### config.mk
export PLATFORM = ihp-sg13g2
export DESIGN_NAME = weighted_rr_scheduler
export DESIGN_NICKNAME = d
export VERILOG_FILES = /design/src/rtl/wrr_pkg.sv /design/src/rtl/rr_pick.sv /design/src/rtl/weighted_rr_scheduler.sv
export SDC_FILE = /design/constraint.sdc
export NUM_CORES = 1
export LEC_CHECK = 0
export BUFFER_PORTS_ARGS = -buffer_cell sg13g2_buf_2
export CAP_MARGIN = 20
export CORE_UTILIZATION = 28
export CTS_BUF_LIST = sg13g2_buf_4
export CTS_CLUSTER_SIZE = 5
export DETAILED_ROUTE_END_ITERATION = 7
export GPL_ROUTABILITY_DRIVEN = 0
export MAX_ROUTING_LAYER = Metal4
export PLACE_DENSITY = 0.56
export SLEW_MARGIN = 5
export SYNTH_ARGS = -nofsm -noshare
export SYNTH_HDL_FRONTEND = slang
export SYNTH_SLANG_ARGS = --single-unit
### constraint.sdc
create_clock -name clk -period 4.63 [get_ports clk]
set_input_delay 0.2315 -clock clk [delete_from_list [all_inputs] [get_ports clk]]
set_output_delay 0.2315 -clock clk [all_outputs]
set_load 0.02 [all_outputs]
### src/rtl/wrr_pkg.sv
// wrr_pkg: shared defaults, FSM states and reset weight for the weighted round-robin scheduler
package wrr_pkg;
  localparam int WRR_N = 8;
  localparam int WRR_WW = 4;
  localparam int WRR_RST_WEIGHT = 1;
  typedef enum logic {IDLE, BUSY} state_t;
endpackage

### src/rtl/rr_pick.sv
// rr_pick: rotate-priority find-first, searching upward from ptr+1 and wrapping round to ptr itself
module rr_pick #(
  parameter int N = 8,
  localparam int IW = $clog2(N)
) (
  input  logic [N-1:0]  req,
  input  logic [IW-1:0] ptr,
  output logic [N-1:0]  onehot,
  output logic [IW-1:0] index,
  output logic          any
);
  // walk from farthest to nearest so the nearest set bit is assigned last; i==N wraps to ptr
  always_comb begin
    index = ptr;
    for (int i = N; i >= 1; i--)
      if (req[ptr + IW'(i)]) index = ptr + IW'(i);
  end
  assign any = |req;
  assign onehot = any ? N'(1) << index : '0;
endmodule

### src/rtl/weighted_rr_scheduler.sv
// weighted_rr_scheduler: weighted round-robin grant of one shared resource, one transaction per grant
// Define WRR_WEIGHT_EN to build the programmable weight table; otherwise every weight is 1.
module weighted_rr_scheduler
  import wrr_pkg::*;
#(
  parameter int N = WRR_N,
  parameter int WW = WRR_WW,
  localparam int IW = $clog2(N)
) (
  input  logic          clk,
  input  logic          rstN,
  input  logic [N-1:0]  req,
  input  logic          done,
  input  logic          cfg_we,
  input  logic [IW-1:0] cfg_idx,
  input  logic [WW-1:0] cfg_weight,
  output logic [N-1:0]  grant,
  output logic [IW-1:0] grant_id,
  output logic          busy
);
  state_t state;
  logic [IW-1:0] ptr;
  logic [WW-1:0] credit;
  logic [N-1:0] pick_oh;
  logic [IW-1:0] pick_idx;
  logic pick_any;
  logic stay;
  logic [N-1:0] win_oh;
  logic [IW-1:0] win_idx;
  logic [WW-1:0] load_w;
  rr_pick #(.N(N)) u_pick (
    .req(req),
    .ptr(ptr),
    .onehot(pick_oh),
    .index(pick_idx),
    .any(pick_any)
  );
  // credit holds the remaining quota of the requester at ptr only
  assign stay = req[ptr] && credit != '0;
  assign win_idx = stay ? ptr : pick_idx;
  assign win_oh = stay ? N'(1) << ptr : pick_oh;
`ifdef WRR_WEIGHT_EN
  logic [WW-1:0] weight [N];
  always_ff @(posedge clk or negedge rstN)
    if (!rstN) weight <= '{default: WW'(WRR_RST_WEIGHT)};
    else if (cfg_we) weight[cfg_idx] <= cfg_weight;
  assign load_w = weight[win_idx] == '0 ? WW'(1) : weight[win_idx];
`else
  logic unused_cfg;
  assign unused_cfg = ^{cfg_we, cfg_idx, cfg_weight};
  assign load_w = WW'(1);
`endif
  always_ff @(posedge clk or negedge rstN)
    if (!rstN) begin
      state <= IDLE;
      grant <= '0;
      grant_id <= '0;
      ptr <= IW'(N - 1);
      credit <= '0;
    end else if (state == IDLE) begin
      if (pick_any) begin
        state <= BUSY;
        grant <= win_oh;
        grant_id <= win_idx;
        ptr <= win_idx;
        credit <= stay ? credit : load_w;
      end
    end else if (done) begin
      state <= IDLE;
      grant <= '0;
      credit <= credit == '0 ? credit : credit - 1'b1;
    end
  assign busy = state == BUSY;
endmodule

==> results of run 1 <==
[flip-flops by register name, summed over array words and instances, names as in the netlist]
register,count
busy,1
credit,4
grant,8
grant_id,3
ptr,3
[cells by family (layout without fill, tap and decap cells)]
| kind of cell | after synthesis | after routing | share of synthesized area, % |
|---|---|---|---|
| DFF | 19 | 19 | 28.7 |
| xor gates and xnor gates | 1 | 1 | 0.448 |
| and+or+nand+nor | 87 | 87 | 24.2 |
| muxes | 23 | 23 | 17.1 |
| buffers and inverters | 19 | 52 | 9.58 |
| AOI/OAI and AO/OA | 61 | 61 | 19.9 |
[area by class of cell]
cell class | count | area (sq um)
fillers | 791 | 7940
multi-input cells | 172 | 2000
flip-flops and latches | 19 | 931
repair buffers | 39 | 323
clock buffers | 5 | 72.6
inverters | 7 | 54.4
clock inverters | 1 | 5.44
[power by group]
part	internal (mW)	switching, mW
clock	0.0403	0.0355
sequential	0.308	0.0392
combinational	0.330	0.377
[critical path, delay by kind of cell (launching register included)]
family | cells | cell delay [ns]
buffers and inverters | 2 | 0.43
muxes | 2 | 0.54
AOI/OAI and AO/OA | 2 | 0.43
DFF | 1 | 0.30
and+or+nand+nor | 4 | 0.35
[worst max path at each step]
stage / start / to / cells past startpoint
finish: ptr[1]$_DFFE_PN1P_ / grant[3]$_DFFE_PN0P_ / 10
global placement: ptr[1]$_DFFE_PN1P_ / grant[3]$_DFFE_PN0P_ / 10
CTS: ptr[1]$_DFFE_PN1P_ / grant[3]$_DFFE_PN0P_ / 10
detailed placement: ptr[1]$_DFFE_PN1P_ / grant[3]$_DFFE_PN0P_ / 10
floorplan: ptr[1]$_DFFE_PN1P_ / grant_id[1]$_DFFE_PN0P_ / 8
global route: ptr[1]$_DFFE_PN1P_ / grant[6]$_DFFE_PN0P_ / 10
[Yosys cell counts (all sizes together)]
| master | number |
|---|---|
| nand2 | 21 |
| o21ai | 21 |
| dfrbpq | 19 |
| nor2 | 18 |
| mux2 | 17 |
| a21oi | 12 |
| buf | 12 |
| a21o | 11 |
| a22oi | 11 |
| and2 | 9 |
| nand2b | 8 |
| inv | 7 |
| a221oi | 6 |
| mux4 | 6 |
| or2 | 6 |
| nand3 | 5 |
| nor3 | 5 |
| and3 | 4 |
| nor2b | 4 |
| nor4 | 4 |
| nand4 | 1 |
| or3 | 1 |
| or4 | 1 |
| xnor2 | 1 |
[through the flow]
step / hold slack [ns] / std cells / setup slack, ns / util [%]
6_report: 0.206 / 243 / 2.46 / 29.9
5_1_grt: 0.205 / 243 / 2.31 / 29.9
4_1_cts: 0.200 / 243 / 2.46 / 29.9
3_5_place_dp: 0.278 / 237 / 2.47 / 29.2
3_3_place_gp: 0.275 / 237 / 2.49 / 29.2
2_1_floorplan: 0.265 / 210 / 3.06 / -
[metal layers]
layer   vias up  GRT usage, %  share of wire, %
Metal2      719          11.9                60
Metal5        -             -                 0
Metal4        0             0              0.57
Metal3       16          6.42                39
Metal1      853             -                 -
==> out/summary.txt, run 1 <==
Data required time of the worst path: 4.70 ns
Synth top area share: 28.7%
Worst path cell trace: buf_1 > buf_1 > mux2_2 > nor4_2 > or2_2 > a221oi_1 > a221oi_1 > mux2_2 > nand3_1 > nand2_1
DRC: 0
Final Hold Vio Count: 0
Num CTS Buffers: 5
Synthesized area per cell: 15.4 sq um
Critical path peak fanout: 8
R2R Path End: grant[3]$_DFFE_PN0P_
Pleak: 507 nW
WL Metal2: 3840 um
Reg2Reg Launch Point: ptr[1]$_DFFE_PN1P_
Antenna cell count: 0
Worst setup SP type: flop
Endpoints failing setup: 0
Reg2Reg Depth: 10
Post-CTS sizing: 0
Worst Hold Path EP: busy$_DFF_PN0_
RSZ-0062 raised after global routing: false
Drt first pass iters: 4
Final net count: 263
Status: finished clean
Most frequent cells in the layout: 22 x buf_2, 21 x o21ai_1, 21 x nand2_1, 19 x dfrbpq_1
Syn-to-layout area delta: 4.48%
Num rows: 28
Number of routed nets with antenna violations: 0
Setup TNS: 0 ns
Register area share after synthesis: 28.7%
Largest cells by area after synthesis: dfrbpq_1 29%, mux4_1 7.1%, mux2_2 6.2%
Fin crit period: 2.17 ns
Worst setup EP type: flop
Arrival time at the worst endpoint: 2.24 ns
CTS sink count: 19
Yosys warning count: 1
Power per cell area: 334 nW/um^2
Routed WL: 6360 um
Starting Density: 28.6%
# port buffers: 22
Die area: 20300 sq um
# Taps: 0
Share of cells above drive strength 1: 20.2%
Vias/cell: 6.53
DR WL/cell: 26.2 um
Mapped Area: 3240 sq um
CTS Buffer Depth: 2
Critical path type: flop to flop
F_max: 461 MHz
Power Total: 1.13 mW
GRT overflow: 0
CP peak stage delay: 0.36 ns
Via count: 1588
CP max stage cell: a221oi_1
1st-iter DRT viols: 121
Initial antenna violation count: 0
Max-fanout violation count: 0
Syn Inst Count: 210
Vias in the first global route: 1672
Max_cap viols: 0
Hold WC Path Type: input pin to flop
Hold-fix buffers, CTS: 0
Largest net degree at the start of global routing: 9
Clock slew at reported path FFs: 0.04 ns
Mapped Nets: 229
Metal4 routed WL: 36 um
Area of the core: 11300 sq um
Period utilization: 46.9%
Fin area: 3390 sq um
Metal3 wire len: 2480 um
Clock latency on the worst-skew pair: 0.18 ns
Max VDD drop: 1340 uV
Hold depth: 2
Cell taking the most area after synthesis: dfrbpq_1
#FFs+latches synth: 19
First-pass GRT wire length: 10500 um
Post-synth cell types: 36
Slew headroom: 84.7%
H-tree levels: 2
Final Skew: 0.00537 ns
Post-CTS setup buffers: 0
Commonest non-fill, non-tap cell in the layout: buf_2
Tightest Pin Transition: 0.383 ns
Die Span X: 143 um
CTS Root Cell: buf_4
I/O pins: 31
Final Max Tran Viols: 0
Chip Height: 143 um
Reg2Reg Setup Slack: 2.46 ns
Min-delay src: done
DP HPWL: 5100 um
CTS tree: built
GRT Util Overall: 6.14%
Area after DPL: 3310 sq um
(Power assumes the default switching activity.)
==> run 2, diff against run 1 <==
==> constraint.sdc (replaced) <==
create_clock -name clk -period 2.2 [get_ports clk]
set_input_delay 0.11 -clock clk [delete_from_list [all_inputs] [get_ports clk]]
set_output_delay 0.11 -clock clk [all_outputs]
set_load 0.02 [all_outputs]
==> out/summary.txt, run 2 (synthesized netlist as in run 1, its figures left out) <==
F_max: 529 MHz
Metal4 routed WL: 190 um
GRT overflow: 0
GRT Util Overall: 6.18%
Data required time of the worst path: 2.27 ns
Critical path type: flop to flop
CTS tree: built
Worst path cell trace: buf_1 > mux4_1 > or2_1 > a221oi_1 > or3_1 > nand3_1 > mux2_1
Inst Count DP: 242
Routed WL: 6360 um
CP peak stage delay: 0.31 ns
Top flop regs: grant (8), credit (4)
Worst setup SP type: flop
Hold WC Path Type: input pin to flop
Endpoints failing setup: 0
Number of routed nets with antenna violations: 0
H-tree levels: 2
Worst setup EP type: flop
Area after DPL: 3360 sq um
Vias/cell: 6.83
First-pass GRT wire length: 10500 um
Post-CTS sizing: 0
Max-fanout violation count: 0
CP max stage cell: mux4_1
Power per cell area: 702 nW/um^2
Starting Density: 28.6%
WL Metal2: 3630 um
# Taps: 0
Fin area: 3440 sq um
Die Span X: 143 um
Clock latency on the worst-skew pair: 0.19 ns
Final Max Tran Viols: 0
Fin crit period: 1.89 ns
Post-CTS setup buffers: 0
DP HPWL: 5010 um
Clock slew at reported path FFs: 0.04 ns
Metal3 wire len: 2540 um
Slew headroom: 86.2%
Final Skew: 0.00167 ns
Setup TNS: 0 ns
Status: finished clean
Pleak: 507 nW
# port buffers: 22
Fillcell total: 775
CTS Buffer Depth: 2
Critical path peak fanout: 8
Commonest non-fill, non-tap cell in the layout: buf_2
Antenna cell count: 0
Die area: 20300 sq um
Drt first pass iters: 4
Largest net degree at the start of global routing: 9
CTS sink count: 19
Tightest Pin Transition: 0.345 ns
DRC: 0
Num rows: 28
Cell Count, Final, Fillers Out: 248
Vias in the first global route: 1703
Via count: 1695
Period utilization: 85.8%
Syn-to-layout area delta: 6.22%
Most frequent cells in the layout: 24 x buf_2, 21 x o21ai_1, 21 x nand2_1, 19 x dfrbpq_1, 19 x buf_1
Reg2Reg Setup Slack: 0.31 ns
Most flop-heavy register: grant
Arrival time at the worst endpoint: 1.96 ns
Area of the core: 11300 sq um
Share of cells above drive strength 1: 21.0%
Chip Height: 143 um
CTS Root Cell: buf_4
Hold-fix buffers, CTS: 0
RSZ-0062 raised after global routing: false
I/O pins: 31
Max_cap viols: 0
Initial antenna violation count: 0
Max reg flops: 8
DR WL/cell: 25.7 um
1st-iter DRT viols: 146
Num CTS Buffers: 5
Max VDD drop: 3730 uV
Final Hold Vio Count: 0
Final net count: 268
## run 2: cell count changes in the layout (fill, tap and decap cells not counted)
cell   change
buf_2      +2
buf_8      +1
buf_1      +2
## run 2: final timing paths
path / startpoint / end / cells past startpoint
max: ptr[0]$_DFFE_PN1P_ / grant_id[0]$_DFFE_PN0P_ / 7
min: done / busy$_DFF_PN0_ / 2
max reg2reg: ptr[0]$_DFFE_PN1P_ / grant_id[0]$_DFFE_PN0P_ / 7
min reg2reg: grant[5]$_DFFE_PN0P_ / grant[5]$_DFFE_PN0P_ / 2
max in group asynchronous: rstN / credit[0]$_DFFE_PN0P_ / 2
min in group asynchronous: rstN / grant[2]$_DFFE_PN0P_ / 1
## run 2: final cells by class
class | count | area (sq um) | share of cell area [%]
multi-input combinational | 172 | 2000 | 58.1
sequential | 19 | 931 | 27.0
timing repair buffer | 44 | 379 | 11.0
clock buffer | 5 | 72.6 | 2.11
inverter | 7 | 54.4 | 1.58
clock inverter | 1 | 5.44 | 0.158
## run 2: power by group
part           switching [mW]  internal, mW  total, mW
clock                  0.0822        0.0849      0.168
sequential             0.0729         0.649      0.722
combinational           0.799         0.727       1.53
total                   0.954          1.46       2.42
## run 2: worst max-delay path, delay by kind of cell, from the launching register on
family / cells / cell delay (ns)
AO/OA/AOI/OAI: 1 / 0.27
buffers and inverters: 1 / 0.22
flip-flops: 1 / 0.27
multiplexers: 2 / 0.49
AND/OR/NAND/NOR: 3 / 0.54
## run 2: per-stage QoR
| stage | worst slack (ns) | power, mW | util (%) | hold WS [ns] |
|---|---|---|---|---|
| detailed placement | 0.327 | 2.25 | 29.7 | 0.274 |
| finish | 0.311 | 2.42 | 30.4 | 0.0697 |
| global placement | 0.342 | 2.23 | 29.7 | 0.270 |
| floorplan | 0.630 | 2.01 | - | 0.184 |
| global route | 0.144 | 2.61 | 30.4 | 0.0605 |
| CTS | 0.318 | 2.42 | 30.4 | 0.0655 |
## run 2: routing by layer
metal | global-route usage (%) | vias up | part of all wire [%]
Metal5 | - | - | 0
Metal4 | 0 | 0 | 3.0
Metal3 | 6.30 | 33 | 40
Metal2 | 12.2 | 792 | 57
Metal1 | - | 870 | -
==> run 3, diff against run 2 <==
--- a/config.mk
+++ b/config.mk
@@ -8,7 +8,7 @@
 export BUFFER_PORTS_ARGS = -buffer_cell sg13g2_buf_2
 export CAP_MARGIN = 20
 export CORE_UTILIZATION = 28
-export CTS_BUF_LIST = sg13g2_buf_4
+export CTS_BUF_LIST = sg13g2_buf_8
 export CTS_CLUSTER_SIZE = 5
 export DETAILED_ROUTE_END_ITERATION = 7
 export GPL_ROUTABILITY_DRIVEN = 0
==> out/summary.txt, run 3 (synthesized netlist as in run 1, its figures left out) <==
Reg2Reg Depth: 7
Min-delay src: done
Most frequent cells in the layout: 24 x buf_2, 21 x o21ai_1, 21 x nand2_1, 19 x dfrbpq_1, 19 x buf_1
GRT Util Overall: 6.15%
Via count: 1697
Worst setup SP type: flop
Reg2Reg Launch Point: ptr[0]$_DFFE_PN1P_
Tightest Pin Transition: 0.341 ns
Metal4 routed WL: 185 um
Top sig layer: Metal4
Share of cells above drive strength 1: 21.0%
Final Hold Vio Count: 0
Power share of the sequential group: 28.8%
DR WL/cell: 25.7 um
Arrival time at the worst endpoint: 1.91 ns
Clock latency on the worst-skew pair: 0.14 ns
Die Span X: 143 um
Number of routed nets with antenna violations: 0
Antenna cell count: 0
Final Core Density: 30.8%
Int Pwr: 1.55 mW
First-pass GRT wire length: 10500 um
Syn-to-layout area delta: 7.61%
Most flop-heavy register: grant
Part of the power in the clock network: 10.4%
Area after DPL: 3360 sq um
Hold-fix buffers, CTS: 0
Hold depth: 2
Pleak: 506 nW
Largest net degree at the start of global routing: 9
Sw frac: 38.5%
Top flop regs: grant (8), credit (4)
Critical path type: flop to flop
Die area: 20300 sq um
Starting Density: 28.6%
Worst setup EP type: flop
# port buffers: 22
Power per cell area: 722 nW/um^2
F_max: 530 MHz
Drt first pass iters: 4
Fillcell total: 771
R2R Path End: grant_id[0]$_DFFE_PN0P_
Fin crit period: 1.89 ns
Final Max Tran Viols: 0
CP peak stage delay: 0.31 ns
Max_cap viols: 0
CTS sink count: 19
Worst Hold Path EP: busy$_DFF_PN0_
Area of the core: 11300 sq um
Final Skew: 0.000597 ns
Clock slew at reported path FFs: 0.03 ns
CTS Root Cell: buf_8
CTS Buffer Depth: 2
CP max stage cell: mux4_1
DRC: 0
Final net count: 268
Initial antenna violation count: 0
H-tree levels: 2
Critical path peak fanout: 8
CTS tree: built
Largest delay contributor family on the critical path: simple AND/OR/NAND/NOR gates
Post-CTS sizing: 0
Num rows: 28
Post-CTS setup buffers: 0
Switch Pwr: 0.970 mW
Commonest non-fill, non-tap cell in the layout: buf_2
Slew headroom: 86.4%
Data required time of the worst path: 2.22 ns
CP Buf/Inv Count: 1
1st-iter DRT viols: 167
# Taps: 0
Fin area: 3490 sq um
Max VDD drop: 5280 uV
Num CTS Buffers: 5
Status: finished clean
Vias in the first global route: 1698
RSZ-0062 raised after global routing: false
Hold WC Path Type: input pin to flop
Max reg flops: 8
WL Metal2: 3630 um
Reg2Reg Setup Slack: 0.31 ns
I/O pins: 31
DP HPWL: 5010 um
Chip Height: 143 um
Endpoints failing setup: 0
Worst path cell trace: buf_1 > mux4_1 > or2_1 > a221oi_1 > or3_1 > nand3_1 > mux2_1
Comb pwr share: 60.8%
WP depth: 7
GRT overflow: 0
Max-fanout violation count: 0
Period utilization: 85.8%
Metal3 wire len: 2550 um
Setup TNS: 0 ns
WHS: 0.125 ns
Routed WL: 6370 um
Vias/cell: 6.84
## run 3: cell types whose count changed in the layout (fill, tap and decap cells not counted)
cell | previous run | this run
buf_4 | 5 | 0
buf_8 | 1 | 6
## run 3: layer usage
metal | global-route usage [%] | vias up
Metal3 | 6.37 | 36
Metal1 | - | 869
Metal5 | - | -
Metal4 | 0 | 0
Metal2 | 12.0 | 792
## run 3: final cells by class
type	instances	area (sq um)	area share [%]
sequential	19	931	26.7
inverter	7	54.4	1.56
multi-input combinational	172	2000	57.3
timing repair buffer	44	379	10.9
clock buffer	5	118	3.38
clock inverter	1	5.44	0.156
## run 3: worst max path at each step
stage	slack, ns	start	to
4_1_cts	0.32	ptr[0]$_DFFE_PN1P_	grant_id[0]$_DFFE_PN0P_
3_5_place_dp	0.33	ptr[0]$_DFFE_PN1P_	grant_id[0]$_DFFE_PN0P_
6_report	0.31	ptr[0]$_DFFE_PN1P_	grant_id[0]$_DFFE_PN0P_
3_3_place_gp	0.34	ptr[1]$_DFFE_PN1P_	grant[3]$_DFFE_PN0P_
5_1_grt	0.15	ptr[0]$_DFFE_PN1P_	grant[3]$_DFFE_PN0P_
2_1_floorplan	0.63	ptr[1]$_DFFE_PN1P_	grant_id[1]$_DFFE_PN0P_
## run 3: per-stage QoR
step | cells | power, mW | worst slack, ns
6_report | 248 | 2.52 | 0.312
5_1_grt | 248 | 2.71 | 0.148
4_1_cts | 248 | 2.52 | 0.321
3_5_place_dp | 242 | 2.25 | 0.327
3_3_place_gp | 242 | 2.23 | 0.342
2_1_floorplan | 210 | 2.01 | 0.630
## run 3: worst register-to-register path: cells and delay by family (launching register included)
kind / cells / stage delay, ns
buffers and inverters: 1 / 0.22
muxes: 2 / 0.49
AOI/OAI and AO/OA: 1 / 0.26
and+or+nand+nor: 3 / 0.54
DFF: 1 / 0.26
## run 3: power groups by stage
stage	Clock [mW]	Combinational [mW]	Sequential, mW
2_1_floorplan	0	1.27	0.745
3_3_place_gp	0	1.51	0.726
3_5_place_dp	0	1.52	0.729
4_1_cts	0.267	1.53	0.725
5_1_grt	0.282	1.69	0.739
6_report	0.262	1.53	0.724
